`config.mk`:
```
export PLATFORM = ihp-sg13g2
export DESIGN_NAME = aibcr3_buffxn_ctrl
export DESIGN_NICKNAME = d
export VERILOG_FILES = /design/src/rtl/aibcr3_buffxn_pkg.sv /design/src/rtl/aibcr3_buffxn_chctl.sv /design/src/rtl/aibcr3_buffxn_ctrl.sv
export SDC_FILE = /design/constraint.sdc
export NUM_CORES = 1
export LEC_CHECK = 0
export ABC_AREA = 1
export BUFFER_PORTS_ARGS = -buffer_cell sg13g2_buf_2
export CAP_MARGIN = 20
export CORE_ASPECT_RATIO = 1.1
export CORE_MARGIN = 20
export CORE_UTILIZATION = 38
export CTS_CLUSTER_SIZE = 4
export DETAILED_ROUTE_END_ITERATION = 8
export GPL_ROUTABILITY_DRIVEN = 0
export GPL_TIMING_DRIVEN = 0
export MAX_ROUTING_LAYER = Metal4
export SYNTH_ARGS = -nofsm -noshare
export SYNTH_HDL_FRONTEND = slang
export SYNTH_SLANG_ARGS = --single-unit
export TNS_END_PERCENT = 10
```
`constraint.sdc`:
```
create_clock -name ilaunch_clk -period 1.9 [get_ports ilaunch_clk]
set_input_delay 0.57 -clock ilaunch_clk [delete_from_list [all_inputs] [get_ports ilaunch_clk]]
set_output_delay 0.57 -clock ilaunch_clk [all_outputs]
set_load 0.02 [all_outputs]
```
`src/rtl/aibcr3_buffxn_pkg.sv`:
```
// Shared definitions for the AIB IO buffer control slice: channel FSM encoding,
// step-counter sizing and the one-LSB step-toward helper.
package aibcr3_buffxn_pkg;

    typedef enum logic [1:0] {
        ST_OFF    = 2'd0,
        ST_RAMP   = 2'd1,
        ST_ACTIVE = 2'd2,
        ST_RAMPDN = 2'd3
    } ch_state_e;

    localparam int CODE_MAXW = 16;

    function automatic int cnt_width(input int ramp_cyc);
        return ($clog2(ramp_cyc) < 1) ? 1 : $clog2(ramp_cyc);
    endfunction

    // Move one LSB toward goal, saturating at goal.
    function automatic logic [CODE_MAXW-1:0] step_toward(input logic [CODE_MAXW-1:0] cur,
                                                          input logic [CODE_MAXW-1:0] goal);
        if (cur < goal)
            return cur + CODE_MAXW'(1);
        else if (cur > goal)
            return cur - CODE_MAXW'(1);
        else
            return cur;
    endfunction

endpackage

```
`src/rtl/aibcr3_buffxn_chctl.sv`:
```
// One IO-buffer channel: enable/drive-strength ramp FSM, launch-data gating and
// weak-pull registers. All outputs are registered from the next state.
module aibcr3_buffxn_chctl
    import aibcr3_buffxn_pkg::*;
#(
    parameter int DRVW     = 2,
    parameter int RAMP_CYC = 4
) (
    input  logic            clk,
    input  logic            rst_n,
    input  logic            padrst_n,
    input  logic            txen,
    input  logic [DRVW-1:0] pdrv,
    input  logic [DRVW-1:0] ndrv,
    input  logic            dat0,
    input  logic            dat1,
    input  logic            lpbk_en,
    input  logic            lpbk_dat,
    input  logic            testmode_en,
    input  logic            test_weakpu,
    input  logic            test_weakpd,
    output logic            tx_en,
    output logic [DRVW-1:0] pcode,
    output logic [DRVW-1:0] ncode,
    output logic            tx_dat0,
    output logic            tx_dat1,
    output logic            pullupenb,
    output logic            pulldownen,
    output logic            ready
);

    localparam int CW = cnt_width(RAMP_CYC);

    ch_state_e       st, st_nxt;
    logic [CW-1:0]   cnt, cnt_nxt, cnt_inc;
    logic [DRVW-1:0] p_nxt, n_nxt, p_up, n_up, p_dn, n_dn;
    logic            stp, tgt_match;

    always_comb begin
        stp       = (cnt == CW'(RAMP_CYC - 1));
        cnt_inc   = stp ? '0 : cnt + 1'b1;
        p_up      = DRVW'(step_toward(CODE_MAXW'(pcode), CODE_MAXW'(pdrv)));
        n_up      = DRVW'(step_toward(CODE_MAXW'(ncode), CODE_MAXW'(ndrv)));
        p_dn      = DRVW'(step_toward(CODE_MAXW'(pcode), '0));
        n_dn      = DRVW'(step_toward(CODE_MAXW'(ncode), '0));
        tgt_match = (pcode == pdrv) && (ncode == ndrv);
        st_nxt    = st;
        cnt_nxt   = cnt;
        p_nxt     = pcode;
        n_nxt     = ncode;
        if (!padrst_n) begin
            st_nxt  = ST_OFF;
            cnt_nxt = '0;
            p_nxt   = '0;
            n_nxt   = '0;
        end else begin
            case (st)
                ST_OFF: begin
                    if (txen) begin
                        st_nxt  = ST_RAMP;
                        cnt_nxt = '0;
                    end
                end
                ST_RAMP: begin
                    cnt_nxt = cnt_inc;
                    if (stp) begin
                        p_nxt = p_up;
                        n_nxt = n_up;
                    end
                    if (!txen) begin
                        st_nxt  = ST_RAMPDN;
                        cnt_nxt = '0;
                    end else if (stp && p_up == pdrv && n_up == ndrv) begin
                        st_nxt = ST_ACTIVE;
                    end
                end
                ST_ACTIVE: begin
                    // ready still high means this is the first mismatch cycle: restart the step timer
                    if (tgt_match || ready) begin
                        cnt_nxt = '0;
                    end else begin
                        cnt_nxt = cnt_inc;
                        if (stp) begin
                            p_nxt = p_up;
                            n_nxt = n_up;
                        end
                    end
                    if (!txen) begin
                        st_nxt  = ST_RAMPDN;
                        cnt_nxt = '0;
                    end
                end
                default: begin
                    cnt_nxt = cnt_inc;
                    if (stp) begin
                        p_nxt = p_dn;
                        n_nxt = n_dn;
                    end
                    if (txen) begin
                        st_nxt  = ST_RAMP;
                        cnt_nxt = '0;
                    end else if (stp && p_dn == '0 && n_dn == '0) begin
                        st_nxt = ST_OFF;
                    end
                end
            endcase
        end
    end

    always_ff @(posedge clk or negedge rst_n) begin
        if (!rst_n) begin
            st         <= ST_OFF;
            cnt        <= '0;
            pcode      <= '0;
            ncode      <= '0;
            tx_en      <= 1'b0;
            tx_dat0    <= 1'b0;
            tx_dat1    <= 1'b0;
            ready      <= 1'b0;
            pulldownen <= 1'b1;
            pullupenb  <= 1'b1;
        end else begin
            st         <= st_nxt;
            cnt        <= cnt_nxt;
            pcode      <= p_nxt;
            ncode      <= n_nxt;
            tx_en      <= (st_nxt != ST_OFF);
            ready      <= (st_nxt == ST_ACTIVE) && (p_nxt == pdrv) && (n_nxt == ndrv);
            tx_dat0    <= (st_nxt == ST_ACTIVE) && (lpbk_en ? lpbk_dat : dat0);
            tx_dat1    <= (st_nxt == ST_ACTIVE) && (lpbk_en ? lpbk_dat : dat1);
            pulldownen <= testmode_en ? test_weakpd : (st_nxt == ST_OFF);
            pullupenb  <= testmode_en ? ~(test_weakpu & ~test_weakpd) : 1'b1;
        end
    end

endmodule

```
`src/rtl/aibcr3_buffxn_ctrl.sv`:
```
// N-channel AIB IO buffer control: fans shared controls out to per-channel
// controllers and synchronises asynchronous pad receive data.
module aibcr3_buffxn_ctrl
    import aibcr3_buffxn_pkg::*;
#(
    parameter int NCH      = 4,
    parameter int DRVW     = 2,
    parameter int RAMP_CYC = 4
) (
    input  logic                ilaunch_clk,
    input  logic                irstb,
    input  logic                ipadrstb,
    input  logic [NCH-1:0]      itxen,
    input  logic [DRVW-1:0]     ipdrv,
    input  logic [DRVW-1:0]     indrv,
    input  logic [NCH-1:0]      idat0,
    input  logic [NCH-1:0]      idat1,
    input  logic                ilpbk_en,
    input  logic [NCH-1:0]      ilpbk_dat,
    input  logic                testmode_en,
    input  logic                test_weakpu,
    input  logic                test_weakpd,
    input  logic [NCH-1:0]      rx_idat,
    output logic [NCH-1:0]      itx_en_buf,
    output logic [NCH*DRVW-1:0] ipdrv_buf,
    output logic [NCH*DRVW-1:0] indrv_buf,
    output logic [NCH-1:0]      tx_dat0,
    output logic [NCH-1:0]      tx_dat1,
    output logic [NCH-1:0]      weak_pullupenb,
    output logic [NCH-1:0]      weak_pulldownen,
    output logic [NCH-1:0]      ready,
    output logic [NCH-1:0]      odat_async
);

    logic [1:0][NCH-1:0] rx_pipe;

    always_ff @(posedge ilaunch_clk or negedge irstb) begin
        if (!irstb)
            rx_pipe <= '0;
        else
            rx_pipe <= {rx_pipe[0], rx_idat};
    end

    assign odat_async = rx_pipe[1];

    for (genvar k = 0; k < NCH; k++) begin : g_ch
        aibcr3_buffxn_chctl #(
            .DRVW     (DRVW),
            .RAMP_CYC (RAMP_CYC)
        ) u_ch (
            .clk         (ilaunch_clk),
            .rst_n       (irstb),
            .padrst_n    (ipadrstb),
            .txen        (itxen[k]),
            .pdrv        (ipdrv),
            .ndrv        (indrv),
            .dat0        (idat0[k]),
            .dat1        (idat1[k]),
            .lpbk_en     (ilpbk_en),
            .lpbk_dat    (ilpbk_dat[k]),
            .testmode_en (testmode_en),
            .test_weakpu (test_weakpu),
            .test_weakpd (test_weakpd),
            .tx_en       (itx_en_buf[k]),
            .pcode       (ipdrv_buf[k*DRVW +: DRVW]),
            .ncode       (indrv_buf[k*DRVW +: DRVW]),
            .tx_dat0     (tx_dat0[k]),
            .tx_dat1     (tx_dat1[k]),
            .pullupenb   (weak_pullupenb[k]),
            .pulldownen  (weak_pulldownen[k]),
            .ready       (ready[k])
        );
    end

endmodule

```
# [Word-level counts from Yosys, hierarchy flattened]
# Index checks and enable logic that the tools add are counted.
[totals] ff_bits=61 output_inout_bits=44
[classes] add_sub_neg=20 n_lt_le_gt_ge=24 eq_ne=44 muxes=141 bitwise_logic=3 n_reduce_logical=60
[ops] cell="$mux W2" n=112
[ops] cell="$pmux W2 S3" n=16
[ops] cell="$eq A2 B2 Y1" n=24
[ops] cell="$logic_and A1 B1 Y1" n=36
[ops] cell="$logic_not A2 Y1" n=16
[ops] cell="$add A2 B1 Y2 const B" n=12
[ops] cell="$eq A2 B2 Y1 const B" n=12
[ops] cell="$gt A2 B1 Y1 const B" n=8
[ops] cell="$gt A2 B2 Y1" n=8
[ops] cell="$lt A2 B2 Y1" n=8
[ops] cell="$sub A2 B1 Y2 const B" n=8
[ops] cell="$mux W1" n=13
[ops] cell="$ne A3 B3 Y1 const B" n=4
[ops] cell="$eq A2 B1 Y1 const B" n=4
[ops] cell="$reduce_bool A2 Y1" n=4
[ops] cell="$logic_or A1 B1 Y1" n=4
[ops] cell="$not A1 Y1" n=2
[ops] cell="$and A1 B1 Y1" n=1

# [Depth between registers and ports, before layout]
# Gate-level depths: netlist (run 1).
[logic_depth] depth_word=13 depth_mapped=16 mapped_depth_nobuf=15

# [Cells and area by module]
# A second synthesis (run 1) with hierarchy kept.
[unflattened] hier_cells=632 area_unflattened_um2=7823.5
[by_module_without_submodules] mod="aibcr3_buffxn_chctl" instances=4 cells_per_inst=155 area_each_um2=1850.7 seq_area_each_um2=685.8
[by_module_without_submodules] mod="aibcr3_buffxn_ctrl" instances=1 cells_per_inst=12 area_each_um2=420.9 seq_area_each_um2=391.9

# [Worst setup path before layout (run 1)]
# No wires, ideal clock.
[synth_timing] path_kind="input -> register" from="input indrv[0]" to="register g_ch[1].u_ch.ready" setup_time_ns=0.126 arrival_ns=1.450 path_slack_ns=0.324 cell_stages=12 cell_sequence="buf_8 -> buf_8 -> xnor2_1 -> nand4_1 -> nand2_2 -> nand2_2 -> nand2_2 -> nand3_1 -> nand2_2 -> xnor2_1 -> nand2_1 -> nor3_2"
[synth_between] elab_chain_len=12
[synth_rtl] element="from (decl)" line_no="aibcr3_buffxn_ctrl.sv:15" rtl="input logic [DRVW-1:0] indrv,"
[synth_rtl] element="$gt A2 B2 Y1" line_no="aibcr3_buffxn_pkg.sv:23" rtl="else if (cur > goal)"
[synth_rtl] element="$mux W2" line_no="aibcr3_buffxn_pkg.sv:23"
[synth_rtl] element="$mux W2" line_no="aibcr3_buffxn_pkg.sv:21" rtl="if (cur < goal)"
[synth_rtl] element="$eq A2 B2 Y1" line_no="aibcr3_buffxn_chctl.sv:73" rtl="end else if (stp && p_up == pdrv && n_up == ndrv) begin"
[synth_rtl] element="$logic_and A1 B1 Y1" line_no="aibcr3_buffxn_chctl.sv:73"
[synth_rtl] element="$mux W2" line_no="aibcr3_buffxn_chctl.sv:73"
[synth_rtl] element="$mux W2" line_no="aibcr3_buffxn_chctl.sv:70" rtl="if (!txen) begin"
[synth_rtl] element="$pmux W2 S3" line_no="aibcr3_buffxn_chctl.sv:57" rtl="case (st)"
[synth_rtl] element="$mux W2" line_no="aibcr3_buffxn_chctl.sv:51" rtl="if (!padrst_n) begin"
[synth_rtl] element="$eq A2 B2 Y1" line_no="aibcr3_buffxn_chctl.sv:128" rtl="ready <= (st_nxt == ST_ACTIVE) && (p_nxt == pdrv) && (n_nxt == ndrv);"
[synth_rtl] element="$logic_and A1 B1 Y1" line_no="aibcr3_buffxn_chctl.sv:128"
[synth_rtl] element="$logic_and A1 B1 Y1 (*)" line_no="aibcr3_buffxn_chctl.sv:128"
[synth_rtl] element="to (signal assigned)" line_no="aibcr3_buffxn_chctl.sv:128"
[synth_rtl] element="to (decl)" line_no="aibcr3_buffxn_chctl.sv:29" rtl="output logic ready"
# Mark *: on every way between the ends. The rest lies on a longest branch, timed or not.
# A chain may end at the register's enable or synchronous reset.

# [Final worst setup path (run 1)]
[layout_timing] from="input indrv[1]" to="register g_ch[2].u_ch.ready"
[layout_between] elab_chain_len=12
[layout_rtl] element="$gt A2 B2 Y1" line_no="aibcr3_buffxn_pkg.sv:23"
[layout_rtl] element="$mux W2" line_no="aibcr3_buffxn_pkg.sv:23"
[layout_rtl] element="$mux W2" line_no="aibcr3_buffxn_pkg.sv:21"
[layout_rtl] element="$eq A2 B2 Y1" line_no="aibcr3_buffxn_chctl.sv:73"
[layout_rtl] element="$logic_and A1 B1 Y1" line_no="aibcr3_buffxn_chctl.sv:73"
[layout_rtl] element="$mux W2" line_no="aibcr3_buffxn_chctl.sv:73"
[layout_rtl] element="$mux W2" line_no="aibcr3_buffxn_chctl.sv:70"
[layout_rtl] element="$pmux W2 S3" line_no="aibcr3_buffxn_chctl.sv:57"
[layout_rtl] element="$mux W2" line_no="aibcr3_buffxn_chctl.sv:51"
[layout_rtl] element="$eq A2 B2 Y1" line_no="aibcr3_buffxn_chctl.sv:128"
[layout_rtl] element="$logic_and A1 B1 Y1" line_no="aibcr3_buffxn_chctl.sv:128"
[layout_rtl] element="$logic_and A1 B1 Y1 (*)" line_no="aibcr3_buffxn_chctl.sv:128"
[layout_rtl] element="to (signal assigned)" line_no="aibcr3_buffxn_chctl.sv:128"
[layout_rtl] element="to (decl)" line_no="aibcr3_buffxn_chctl.sv:29"
# Marks and branches as above.

==> results summary, run 1 <==
Along the worst hold path, the cell count comes to 0. The pin count of the biggest net entering global routing is 17. Setup repair after global routing left no endpoint under its margin.

The post-layout minimum cycle time is 1.80 ns. The total of max-cap violations is 0. The hold-fix buffer count after cts came out at 0. For the worst flop-to-flop path, the logic depth is 15. The total power density per cell area is 444 nW/um^2. At the placement stage, the worst setup path has a slack of -0.521 ns. The detailed router put a total of 10,300 um of wire on Metal2. The hold path startpoint is rx_pipe[0].

The startpoint identified for the worst register-to-register timing path is g_ch[3].u_ch.ncode[1]. The cell that appears most often on the critical path is o21ai_1. The via density per instance is 5.80.

The post-synthesis average cell area is 12.6 um^2. For the worst-skew pair, the clock arrives at the later sink with an insertion delay of 0.29 ns. Detailed routing placed a total of 941 um of wire on Metal4. The initial antenna violation count came out at 0.

The checks that failed: fanout limit. The number of max-fanout violations in the final report is 1. The number of nets in the layout came out at 757.

Detailed placement finished with a half-perimeter wire length of 14,000 um. Traced cell by cell, the critical path runs through buf_2 -> buf_16 -> buf_4 -> inv_2 -> buf_4 -> buf_4 -> nand2_1 -> o21ai_1 -> o21ai_1 -> nand4_1 -> o21ai_1 -> o21ai_1 -> nor2_2 -> nand3_1 -> nor2_1. The upper clock frequency limit is 557 MHz. The number of distinct standard cells referenced by the synthesized netlist is 29.

The top routing layer in use is Metal4. The number of placement rows came out at 38. The area of the core is 19,400 um^2. Setup violations remaining at the end of the flow were counted as 0. The most common cell after layout, fill and taps aside is nand2_1.

The critical path is of the in -> reg type. Clock-pin slew was measured on the worst setup and hold paths at 0.03 ns. The residual antenna-violating net count after detailed routing is 0. The total CTS buffers is 17. The floorplan die height came out at 189 um. When the netlist entered floorplanning its net count stood at 641. Clock tree synthesis found a total of 61 sinks.

The area growth from synthesis to layout is 21.4%. At the pin with the least slew margin, the transition time is 0.256 ns. The final routed wirelength across all metal layers is 17,500 um.

TritonCTS built the clock tree. The post-route netlist has 19.1% of its cells at a drive strength greater than 1. Summing all non-filler instances in the final layout gives an area of 9300 um^2.

For this design the top-level I/O count stands at 75. The overall die width is 175 um. For this run, the detailed router's first-pass iteration total came to 4. The first-pass GRT wire length is 26,600 um. For this design the static power due to leakage is 681 nW. The sum of Metal3 wire segment lengths after detailed routing is 6300 um.

In this run the worst path has a maximum fanout of 8. The die covers 33,100 um^2. The area used by sequential logic in the layout is 2990 um^2.

In the layout the commonest cells are nand2_1 (144), inv_1 (84), buf_2 (77). The total routing resource utilization after global routing came out at 9.80%. The well tap count is 0. The signal arrival time at the worst endpoint came out at 1.96 ns. The worst hold path terminates at odat_async[0]. Synthesis produced a netlist whose cell count is 610. The cell area after synthesis came out at 7660 um^2. Once placement finished, the instance area stood at 8470 um^2. The initial core utilization is 39.5%. The remaining design rule violation count is 0.

For this block, the via count after detailed routing is 4,220. Among all flip-flop cells after synthesis, the most frequent one is dfrbpq_1. The layout filler cell count came out at 1,196.

The number of failing hold endpoints at the final stage is 0. The total area of multi-input combinational cells came out at 3630 um^2. The min-delay analysis places its worst path in the category reg -> reg. On the worst path, the slowest cell contributes a delay of 0.15 ns. The largest individual stage delay along the critical path comes from the cell nand4_1. The antenna cell count is 0. The worst setup path is launched from a primary input. Synthesis inferred 61 register bits.

The iteration-0 DRC count of the detailed router is 306. The routed wirelength normalized by instance count is 24.1 um. STA classifies the critical path endpoint as a flip-flop. Dividing the final minimum period by the clock period gives 94.5%.

The end-of-flow core utilization is 48.0%. The run finished, with violations left. The remaining global-route overflow came out at 0. The remaining max-slew budget at the tightest pin is 89.8%.

IR analysis of the VDD net gives a maximum drop of 7240 uV. The sequential share of the synthesized area is 39.0%. The tree is rooted in a buf_8.

The number of slew-limit violations in the final report came out at 0. The number of global-route vias before repair is 4,046. The count of warnings emitted by yosys came out at 1. The count of input and output buffers came out at 70. In this run the critical register-to-register path is captured at g_ch[3].u_ch.ready.

The worst setup slack for register-to-register paths came out at 0.31 ns. The worst setup margin is 0.105 ns. The maximum count of clock buffers along a single path came out at 2. The endpoint required time on the critical path came out at 2.06 ns. The final worst clock skew came out at 0.00790 ns. The H-tree depth is 4.
timing repair:
action	CTS	global route
pin swaps	0	5
gates resized for setup	8	5
setup endpoints to repair	9	6
setup buffers	0	3
metrics by stage:
| stage | TNS, ns | cells | total power [W] | hold slack [ns] |
|---|---|---|---|---|
| global route | 0 | 727 | 0.00426 | 0.198 |
| global placement | -0.149 | 680 | 0.00236 | 0.184 |
| floorplan | 0 | 610 | 0.00222 | 0.184 |
| CTS | 0 | 724 | 0.00415 | 0.193 |
| detailed placement | -6.50 | 704 | 0.00239 | 0.185 |
| finish | 0 | 727 | 0.00412 | 0.192 |
synthesized netlist by cell type, types with 2 or more instances:
master	count	share of area, %
xnor2_1	15	2.8
inv_1	82	5.8
and2_1	3	0.36
o21ai_1	46	5.4
a21o_1	9	1.5
nor2_1	50	4.7
buf_1	29	2.7
nor2b_1	4	0.47
buf_2	5	0.59
nand4_1	9	1.3
nand3b_1	3	0.50
nand2_2	13	1.8
nand2_1	144	14
nor2_2	3	0.43
dfrbpq_1	61	39
nand2b_1	10	1.2
xor2_1	7	1.3
buf_4	7	1.3
a22oi_1	3	0.42
inv_2	3	0.28
buf_8	6	1.8
inv_4	3	0.43
a21oi_1	32	3.8
nor3_1	7	0.83
nand3_1	51	6.0
nor4_1	2	0.28
kinds of logic after synthesis:
group / count (synthesis) / share of synthesized area (%)
compound gates: 90 / 11.2
xor+xnor: 22 / 4.17
buf+inv: 136 / 13.6
simple gates: 301 / 32.0
flops: 61 / 39.0
registers in the layout (all words and copies together) (netlist names):
name                  cells
g_ch.u_ch.tx_en           4
g_ch.u_ch.st              8
g_ch.u_ch.ready           4
g_ch.u_ch.tx_dat0         4
rx_pipe                   4
g_ch.u_ch.pullupenb       1
g_ch.u_ch.tx_dat1         4
g_ch.u_ch.pulldownen      4
odat_async                4
g_ch.u_ch.pcode           8
g_ch.u_ch.ncode           8
g_ch.u_ch.cnt             8
where the power goes:
group	switching (W)	total (W)	internal (W)
logic	0.000310	0.000495	0.000186
clock network	0.000478	0.00174	0.00126
registers	0.0000349	0.00189	0.00185
cell type report:
class,instances,share of cell area (%)
multi-input cells,413,39.1
flip-flops and latches,61,32.1
repair buffers,97,9.29
clock buffers,17,8.06
plain buffers,48,5.85
inverters,88,5.41
clock inverters,3,0.176
metal layers:
metal	global-route usage, %	up-vias
Metal5	-	-
Metal1	-	2182
Metal4	0.0812	0
Metal2	20.3	1876
Metal3	9.17	162
worst max-delay path by stage:
stage / start / end / slack [ns] / cells after the start
final: indrv[1] / g_ch[2].u_ch.ready / 0.10 / 15
after global routing: indrv[1] / g_ch[1].u_ch.ready / 0.005 / 12
after CTS: indrv[1] / g_ch[2].u_ch.ready / 0.03 / 15
after detailed placement: indrv[1] / g_ch[2].u_ch.ready / -0.52 / 14
after global placement: ipdrv[1] / g_ch[1].u_ch.ready / -0.08 / 10
after floorplan: indrv[0] / g_ch[1].u_ch.ready / 0.32 / 12
worst max-delay path, delay by kind of cell:
family	cells	cell delay, ns
AND/OR/NAND/NOR	5	0.50
AO/OA/AOI/OAI	4	0.32
buffers and inverters	6	0.55
No activity file was read; power rests on OpenSTA's default activity.
==> run 2, diff against run 1 <==
==> constraint.sdc (replaced) <==
create_clock -name ilaunch_clk -period 2.2 [get_ports ilaunch_clk]
set_input_delay 0.66 -clock ilaunch_clk [delete_from_list [all_inputs] [get_ports ilaunch_clk]]
set_output_delay 0.66 -clock ilaunch_clk [all_outputs]
set_load 0.02 [all_outputs]
==> run 2 against run 1 <==
  * The run still ends with fanout limit unresolved
  * Count of clock-buffer cells in the layout unchanged
  * Sequential share of layout area rose by 0.17 points
  * Wire length is essentially flat
  * First-iteration DRC count is 11% lower
  * Clock skew is 0.0042 ns lower
  * Non-clock buffer count is 3 lower
  * Sequential power shrank 14%
  * Hold slack about the same
  * Cell count decreased by 0.41%
  * Global-route usage about the same
  * Worst setup slack lost 0.010 ns
  * Clock power down 14%
  * Critical path type unchanged
  * Largest power group unchanged
==> results summary, run 2 (synthesized netlist as in run 1, its figures left out) <==
The most common cell after layout, fill and taps aside is nand2_1. The run finished, with violations left. The number of sinks on the clock net is 61. The hold-fix buffer count after cts is 0.

The remaining global-route overflow is 0. The total CTS buffers is 17. The signal arrival time at the worst endpoint came out at 2.27 ns. The layer flagged by global routing as most heavily used is Metal2. The Metal4 demand-to-capacity share in global routing came out at 0.0812%. The number of buffers and inverters on the critical path is 6. The count of input and output buffers came out at 70. In the final layout, flip-flops and latches occupy 2990 um^2. Per report_power, the clock group accounts for 42.2% of the total. The pin count of the biggest net entering global routing came out at 17. The initial antenna violation count came out at 0. The aggregate negative setup slack is 0 ns. The total routing resource utilization after global routing is 9.77%.

The number of failing hold endpoints at the final stage is 0. The initial core utilization is 39.5%. The post-cts resize count came out at 2. The H-tree depth came out at 4.

For the final database, setup skew stands at 0.00372 ns. The area of all placed cells without fillers came out at 9250 um^2. The proportion of layout cells with a drive suffix above 1 came out at 18.8%. The remaining max-slew budget at the tightest pin came out at 89.7%. The type of the worst min-delay path is reg -> reg. The overall via count from detail_route is 4,181. The TritonCTS clock tree is done. The number of global-route vias before repair is 4,041. The clock network latency to the later pin of the worst-skew pair came out at 0.29 ns. The number of placement rows came out at 38. The maximum count of clock buffers along a single path came out at 2. The worst hold path passes through 0 cells. The antenna cell count is 0. The area of the core came out at 19,400 um^2. The leakage power figure is 684 nW. Net switching is 20.0% of the power. Counting buffers and inverters, the worst setup path is 15 cells deep. The number of detailed-route iterations in the first pass came out at 5. The classification of the worst setup path is in -> reg. The Metal2 usage came out at 20.2%.

For this run, the slowest stage of the critical path takes 0.18 ns. The final routed wirelength across all metal layers is 17,500 um. In this run the cell area measured after placement is 8470 um^2. The remaining design rule violation count is 0. The floorplan die height is 189 um. From synthesis to final layout, the design area changed by 20.8%. The tree is rooted in a buf_8. The layout has 1,197 filler cells. The cell total after placement is 704. The post-CTS clock slew at the launch and capture registers of the worst setup and hold paths is 0.03 ns.

The worst setup path is captured at a flip-flop. Walking the worst path, the cells encountered are buf_2 -> buf_16 -> buf_2 -> inv_1 -> buf_4 -> buf_1 -> nand2_1 -> o21ai_1 -> o21ai_1 -> nand4_1 -> o21ai_1 -> o21ai_1 -> nor2_2 -> nand3_1 -> nor2_1. In the finished design, the share of the clock period the worst path needs comes to 95.7%. The part of the power in registers came out at 45.8%. The half-perimeter wire length after detailed placement is 14,000 um. The overall die width is 175 um. The number of top-level pins is 75. Summed over all nets, the switching power comes to 0.000711 W.

Among the stages of the critical path, the cell type that occurs most often is o21ai_1. The number of cells on the worst reg-to-reg path is 15. Of all nets on the critical path, the largest fanout is 8.

The iteration-0 DRC count of the detailed router is 271. The number of setup buffers added after CTS is 0. The number of max-fanout violations in the final report is 1. The post-route non-filler standard cell count is 724. The number of nets in the layout came out at 754. The first global-routing pass estimated 26,600 um of wire. Setup repair after global routing left no endpoint under its margin. The post-layout minimum cycle time is 2.11 ns.

The total of max-cap violations came out at 0. In the global route stage, Metal3 resource usage came out at 9.19%. The total area of multi-input combinational cells came out at 3630 um^2. In the layout the commonest cells are nand2_1 (144), inv_1 (85), buf_2 (79).

The number of slew-limit violations in the final report is 0. The via density per instance is 5.77. The maximum vdd drop is 6250 uV. The upper clock frequency limit came out at 475 MHz. The cell family contributing the most delay on the critical path is buffers and inverters.

The flow inserted 0 tap cells. The combinational group share of total power came out at 11.9%. The final reports fail on fanout limit. The residual antenna-violating net count after detailed routing came out at 0.

The total power density per cell area is 385 nW/um^2. The cell internal power dissipation came out at 0.00285 W. The routed wirelength normalized by instance count is 24.1 um. The type of element launching the critical path is a primary input. The final setup violation count came out at 0. The endpoint required time on the critical path came out at 2.36 ns. The overall die area came out at 33,100 um^2. The cell with the largest stage delay on the worst path is buf_1.

The measured slew at the worst slew-check pin came out at 0.258 ns.
run 2: cell count changes in the layout (fill, tap and decap cells not counted):
cell and change:
buf_4 -4, buf_2 +2, buf_1 -1, inv_1 +1, inv_2 -1
run 2: layout make-up:
cell class	instances	area share, %
multi-input cells	413	39.3
flip-flops and latches	61	32.3
repair buffers	94	8.83
clock buffers	17	8.10
plain buffers	48	5.89
inverters	88	5.41
clock inverters	3	0.177
run 2: power groups by stage:
stage	Clock, W	Sequential [W]	Combinational, W
after CTS	0.00153	0.00163	0.000423
after global placement	0	0.00164	0.000393
final	0.00150	0.00163	0.000425
after detailed placement	0	0.00164	0.000420
after floorplan	0	0.00164	0.000275
after global routing	0.00157	0.00164	0.000469
run 2: routing by layer:
metal,up-vias,routed length (um)
Metal1,2175,-
Metal2,1861,10400
Metal3,145,6290
Metal4,0,819
Metal5,-,0
run 2: path summary, 6_finish.rpt:
path / start / end / slack [ns]
worst max-delay path: indrv[1] / g_ch[2].u_ch.ready / 0.09
worst min-delay path: rx_pipe[0] / odat_async[0] / 0.19
worst max register to register: g_ch[3].u_ch.ncode[1] / g_ch[3].u_ch.ready / 0.61
worst min register to register: rx_pipe[0] / odat_async[0] / 0.19
max in group asynchronous: irstb / g_ch[2].u_ch.pulldownen / 0.96
min in group asynchronous: irstb / g_ch[2].u_ch.st[0] / 0.73
run 2: per-stage QoR:
stage | worst slack (ns) | hold slack (ns) | utilization [%] | power (W)
after floorplan | 0.534 | 0.184 | - | 0.00191
after global placement | 0.132 | 0.184 | 42.8 | 0.00203
after detailed placement | -0.311 | 0.185 | 43.7 | 0.00206
after CTS | 0.0132 | 0.193 | 47.7 | 0.00358
after global routing | 0.0137 | 0.198 | 47.7 | 0.00368
final | 0.0944 | 0.192 | 47.7 | 0.00356
==> run 3, diff against run 2 <==
--- a/config.mk
+++ b/config.mk
@@ -11,6 +11,7 @@
 export CORE_ASPECT_RATIO = 1.1
 export CORE_MARGIN = 20
 export CORE_UTILIZATION = 38
+export CTS_BUF_LIST = sg13g2_buf_4 sg13g2_buf_8
 export CTS_CLUSTER_SIZE = 4
 export DETAILED_ROUTE_END_ITERATION = 8
 export GPL_ROUTABILITY_DRIVEN = 0
==> run 3 against run 2 <==
  * The flow still finishes with violations (fanout limit)
  * Non-clock buffer count stayed put
  * Worst setup slack better by 0.064 ns
  * Power is 17% lower
  * Combinational power hardly changed
  * Critical path depth is 1 lower
  * Cell count stayed put
  * Fmax is 3.2% higher
  * Critical path type unchanged
  * Largest cell class unchanged
==> results summary, run 3 (synthesized netlist as in run 1, its figures left out) <==
The combinational group share of total power is 14.4%. The repair_antennas step left the layout with diodes totalling 0. The cell internal power dissipation is 0.00232 W. In this design, the critical path's most frequently occurring cell is nand2_1.

The number of slew-limit violations in the final report came out at 0. The overall die area came out at 33,100 um^2. The residual antenna-violating net count after detailed routing is 0.

The worst register-to-register path has a setup slack of 0.62 ns. The total overflow left after global routing is 0. The library cell used most frequently in the layout, excluding fill and tap cells, is nand2_1.

Counting every sink on the clock net gives 61. Setup slack closes at 0.159 ns. The well tap count came out at 0. From bottom edge to top edge, the die measures 189 um. The remaining design rule violation count came out at 0. The clock network power share came out at 30.3%. The sum of routed wire segments on Metal2 is 10,200 um. Summing all placed instances gives a cell area of 8470 um^2. The worst hold path begins at rx_pipe[0].

The number of global-route vias before repair was 4,052. The H-tree depth came out at 4. The worst setup path is captured at a flip-flop. Entering global routing, the biggest net connects 17 pins. The upper clock frequency limit is 490 MHz. The area of all placed cells without fillers is 8900 um^2.

The hold-fix buffer count after cts came out at 0. Once the floorplan was initialized, standard cells occupied 39.5% of the core. The worst hold path depth came out at 0. In this run the top signal layer used is Metal4.

The area growth from synthesis to layout came out at 16.2%. The checks that failed: fanout limit. The sum of Metal3 wire segment lengths after detailed routing came out at 6280 um.

The top fanout value on the critical path came out at 8. The total of max-cap violations came out at 0. The total power density per cell area is 331 nW/um^2. The number of max-fanout violations in the final report came out at 1.

In the finished design, the share of the clock period the worst path needs comes to 92.8%. The via density per instance came out at 5.74. The routed wirelength normalized by instance count came out at 23.9 um. The type of the worst min-delay path is reg -> reg. The half-perimeter wire length after detailed placement is 14,000 um.

The maximum vdd drop is 3310 uV. The delay of the slowest critical-path stage is 0.21 ns. The flow ran to the end, but the final reports show violations. In the final design database the tool counted 754 nets. The signal arrival time at the worst endpoint is 2.14 ns.

The die is 175 um wide. The kind of cell adding the most delay to the critical path is simple AND/OR/NAND/NOR gates. The number of placement rows is 38. The total routing resource utilization after global routing came out at 9.75%. The post-layout minimum cycle time is 2.04 ns.

The iteration-0 DRC count of the detailed router is 287. The total area of multi-input combinational cells is 3630 um^2. The area of the core is 19,400 um^2.

The number of buffers and inverters on the critical path is 4. The root buffer selected by CTS is buf_8. TritonCTS built the clock tree. STA puts the critical path data required time at 2.29 ns. The first TritonRoute pass finished after 4 iterations. The area used by sequential logic in the layout came out at 2990 um^2. The worst setup path is launched from a primary input. In this run the tool buffered the top-level ports with 70 buffer cells. On the critical path, the stage with the largest delay is an instance of buf_1.

The final worst clock skew came out at 0.00315 ns. The part of the power in registers is 55.3%. The switching power share of the total is 21.1%. In the layout the commonest cells are nand2_1 (144), inv_1 (85), buf_2 (80). At the pin with the least slew margin, the transition time is 0.262 ns. The sink of the worst hold path is odat_async[0]. The remaining max-slew budget at the tightest pin came out at 89.6%. The number of top-level pins is 75. The number of buffers inserted by post-CTS setup repair is 0. The overall via count from detail_route is 4,154. The final setup violation count is 0. The leakage power figure came out at 691 nW.

The total length of routed Metal4 wires is 804 um. Timing analysis after detailed placement gives a worst setup slack of -0.311 ns. The endpoint identified for the worst register-to-register timing path is g_ch[3].u_ch.ready. The number of cells traversed by the worst register-to-register path is 15. The worst register-to-register path begins at g_ch[3].u_ch.ncode[1].

The total CTS buffers came out at 17. The post-CTS clock slew at the launch and capture registers of the worst setup and hold paths came out at 0.03 ns. Of the cells placed in the final design, the portion with a size suffix greater than 1 is 18.9%. The initial antenna violation count is 0. The clock passes through at most 2 buffers. Setup repair after global routing left no endpoint under its margin. The first global-routing pass estimated 26,500 um of wire. The tightest hold path in the finished design has a slack of 0.192 ns. Traced cell by cell, the critical path runs through buf_8 -> buf_2 -> inv_4 -> buf_1 -> nand2_1 -> a22oi_1 -> nand2b_1 -> nand4_1 -> nand2_1 -> nand2_1 -> nor2_1 -> nor2b_1 -> nand3_1 -> nor2_1. The classification of the worst setup path is in -> reg.

The layout filler cell count came out at 1,241. The clock network latency to the later pin of the worst-skew pair is 0.22 ns. The number of failing hold endpoints at the final stage came to 0. The reported net switching power is 0.000623 W. The final routed wirelength across all metal layers came out at 17,300 um.
## run 3: layer usage
layer / up-vias / track usage, %
Metal1: 2172 / -
Metal2: 1842 / 20.0
Metal3: 140 / 9.28
Metal5: - / -
Metal4: 0 / 0.135
## run 3: area by class of cell
type | count | share of cell area, %
Buffer | 48 | 6.11
Clock buffer | 17 | 4.50
Clock inverter | 3 | 0.183
Inverter | 88 | 5.63
Multi-Input combinational cell | 413 | 40.8
Sequential cell | 61 | 33.6
Timing Repair Buffer | 94 | 9.19
## run 3: worst register-to-register path, stage by stage (launching register included)
cell	delay (ns)
dfrbpq_1	0.18
buf_4	0.09
buf_1	0.17
xor2_1	0.17
nor2_1	0.06
nand2_1	0.06
nand2b_2	0.06
nand2_2	0.08
nand3_1	0.10
nand2b_1	0.08
nand2_2	0.05
nand2_1	0.04
nand2_1	0.05
nor2b_1	0.07
nand3_1	0.10
nor2_1	0.07
## run 3: power by group through the flow
stage | combinational (W) | clock [W] | sequential, W
after CTS | 0.000422 | 0.000916 | 0.00163
after floorplan | 0.000275 | 0 | 0.00164
after global placement | 0.000393 | 0 | 0.00164
final | 0.000423 | 0.000894 | 0.00163
after detailed placement | 0.000420 | 0 | 0.00164
after global routing | 0.000468 | 0.000958 | 0.00164
## run 3: worst max-delay path by stage
stage | cells after the start | from | end
finish | 14 | ipdrv[0] | g_ch[3].u_ch.ready
global route | 14 | ipdrv[0] | g_ch[3].u_ch.ready
CTS | 13 | ipdrv[0] | g_ch[1].u_ch.ready
detailed placement | 14 | indrv[1] | g_ch[2].u_ch.ready
global placement | 10 | ipdrv[1] | g_ch[1].u_ch.ready
floorplan | 12 | indrv[0] | g_ch[1].u_ch.ready
## run 3: metrics by stage
| step | utilization [%] | total power (W) | std cells | TNS (ns) |
|---|---|---|---|---|
| after floorplan | - | 0.00191 | 610 | 0 |
| final | 45.9 | 0.00295 | 724 | 0 |
| after global placement | 42.8 | 0.00203 | 680 | 0 |
| after detailed placement | 43.7 | 0.00206 | 704 | -2.12 |
| after global routing | 45.9 | 0.00306 | 724 | 0 |
| after CTS | 45.9 | 0.00297 | 724 | 0 |
## run 3: repair_timing
action,4_1_cts,5_1_grt
endpoints found under the hold margin,0,0
setup endpoints to repair,4,7
resized for setup,2,5
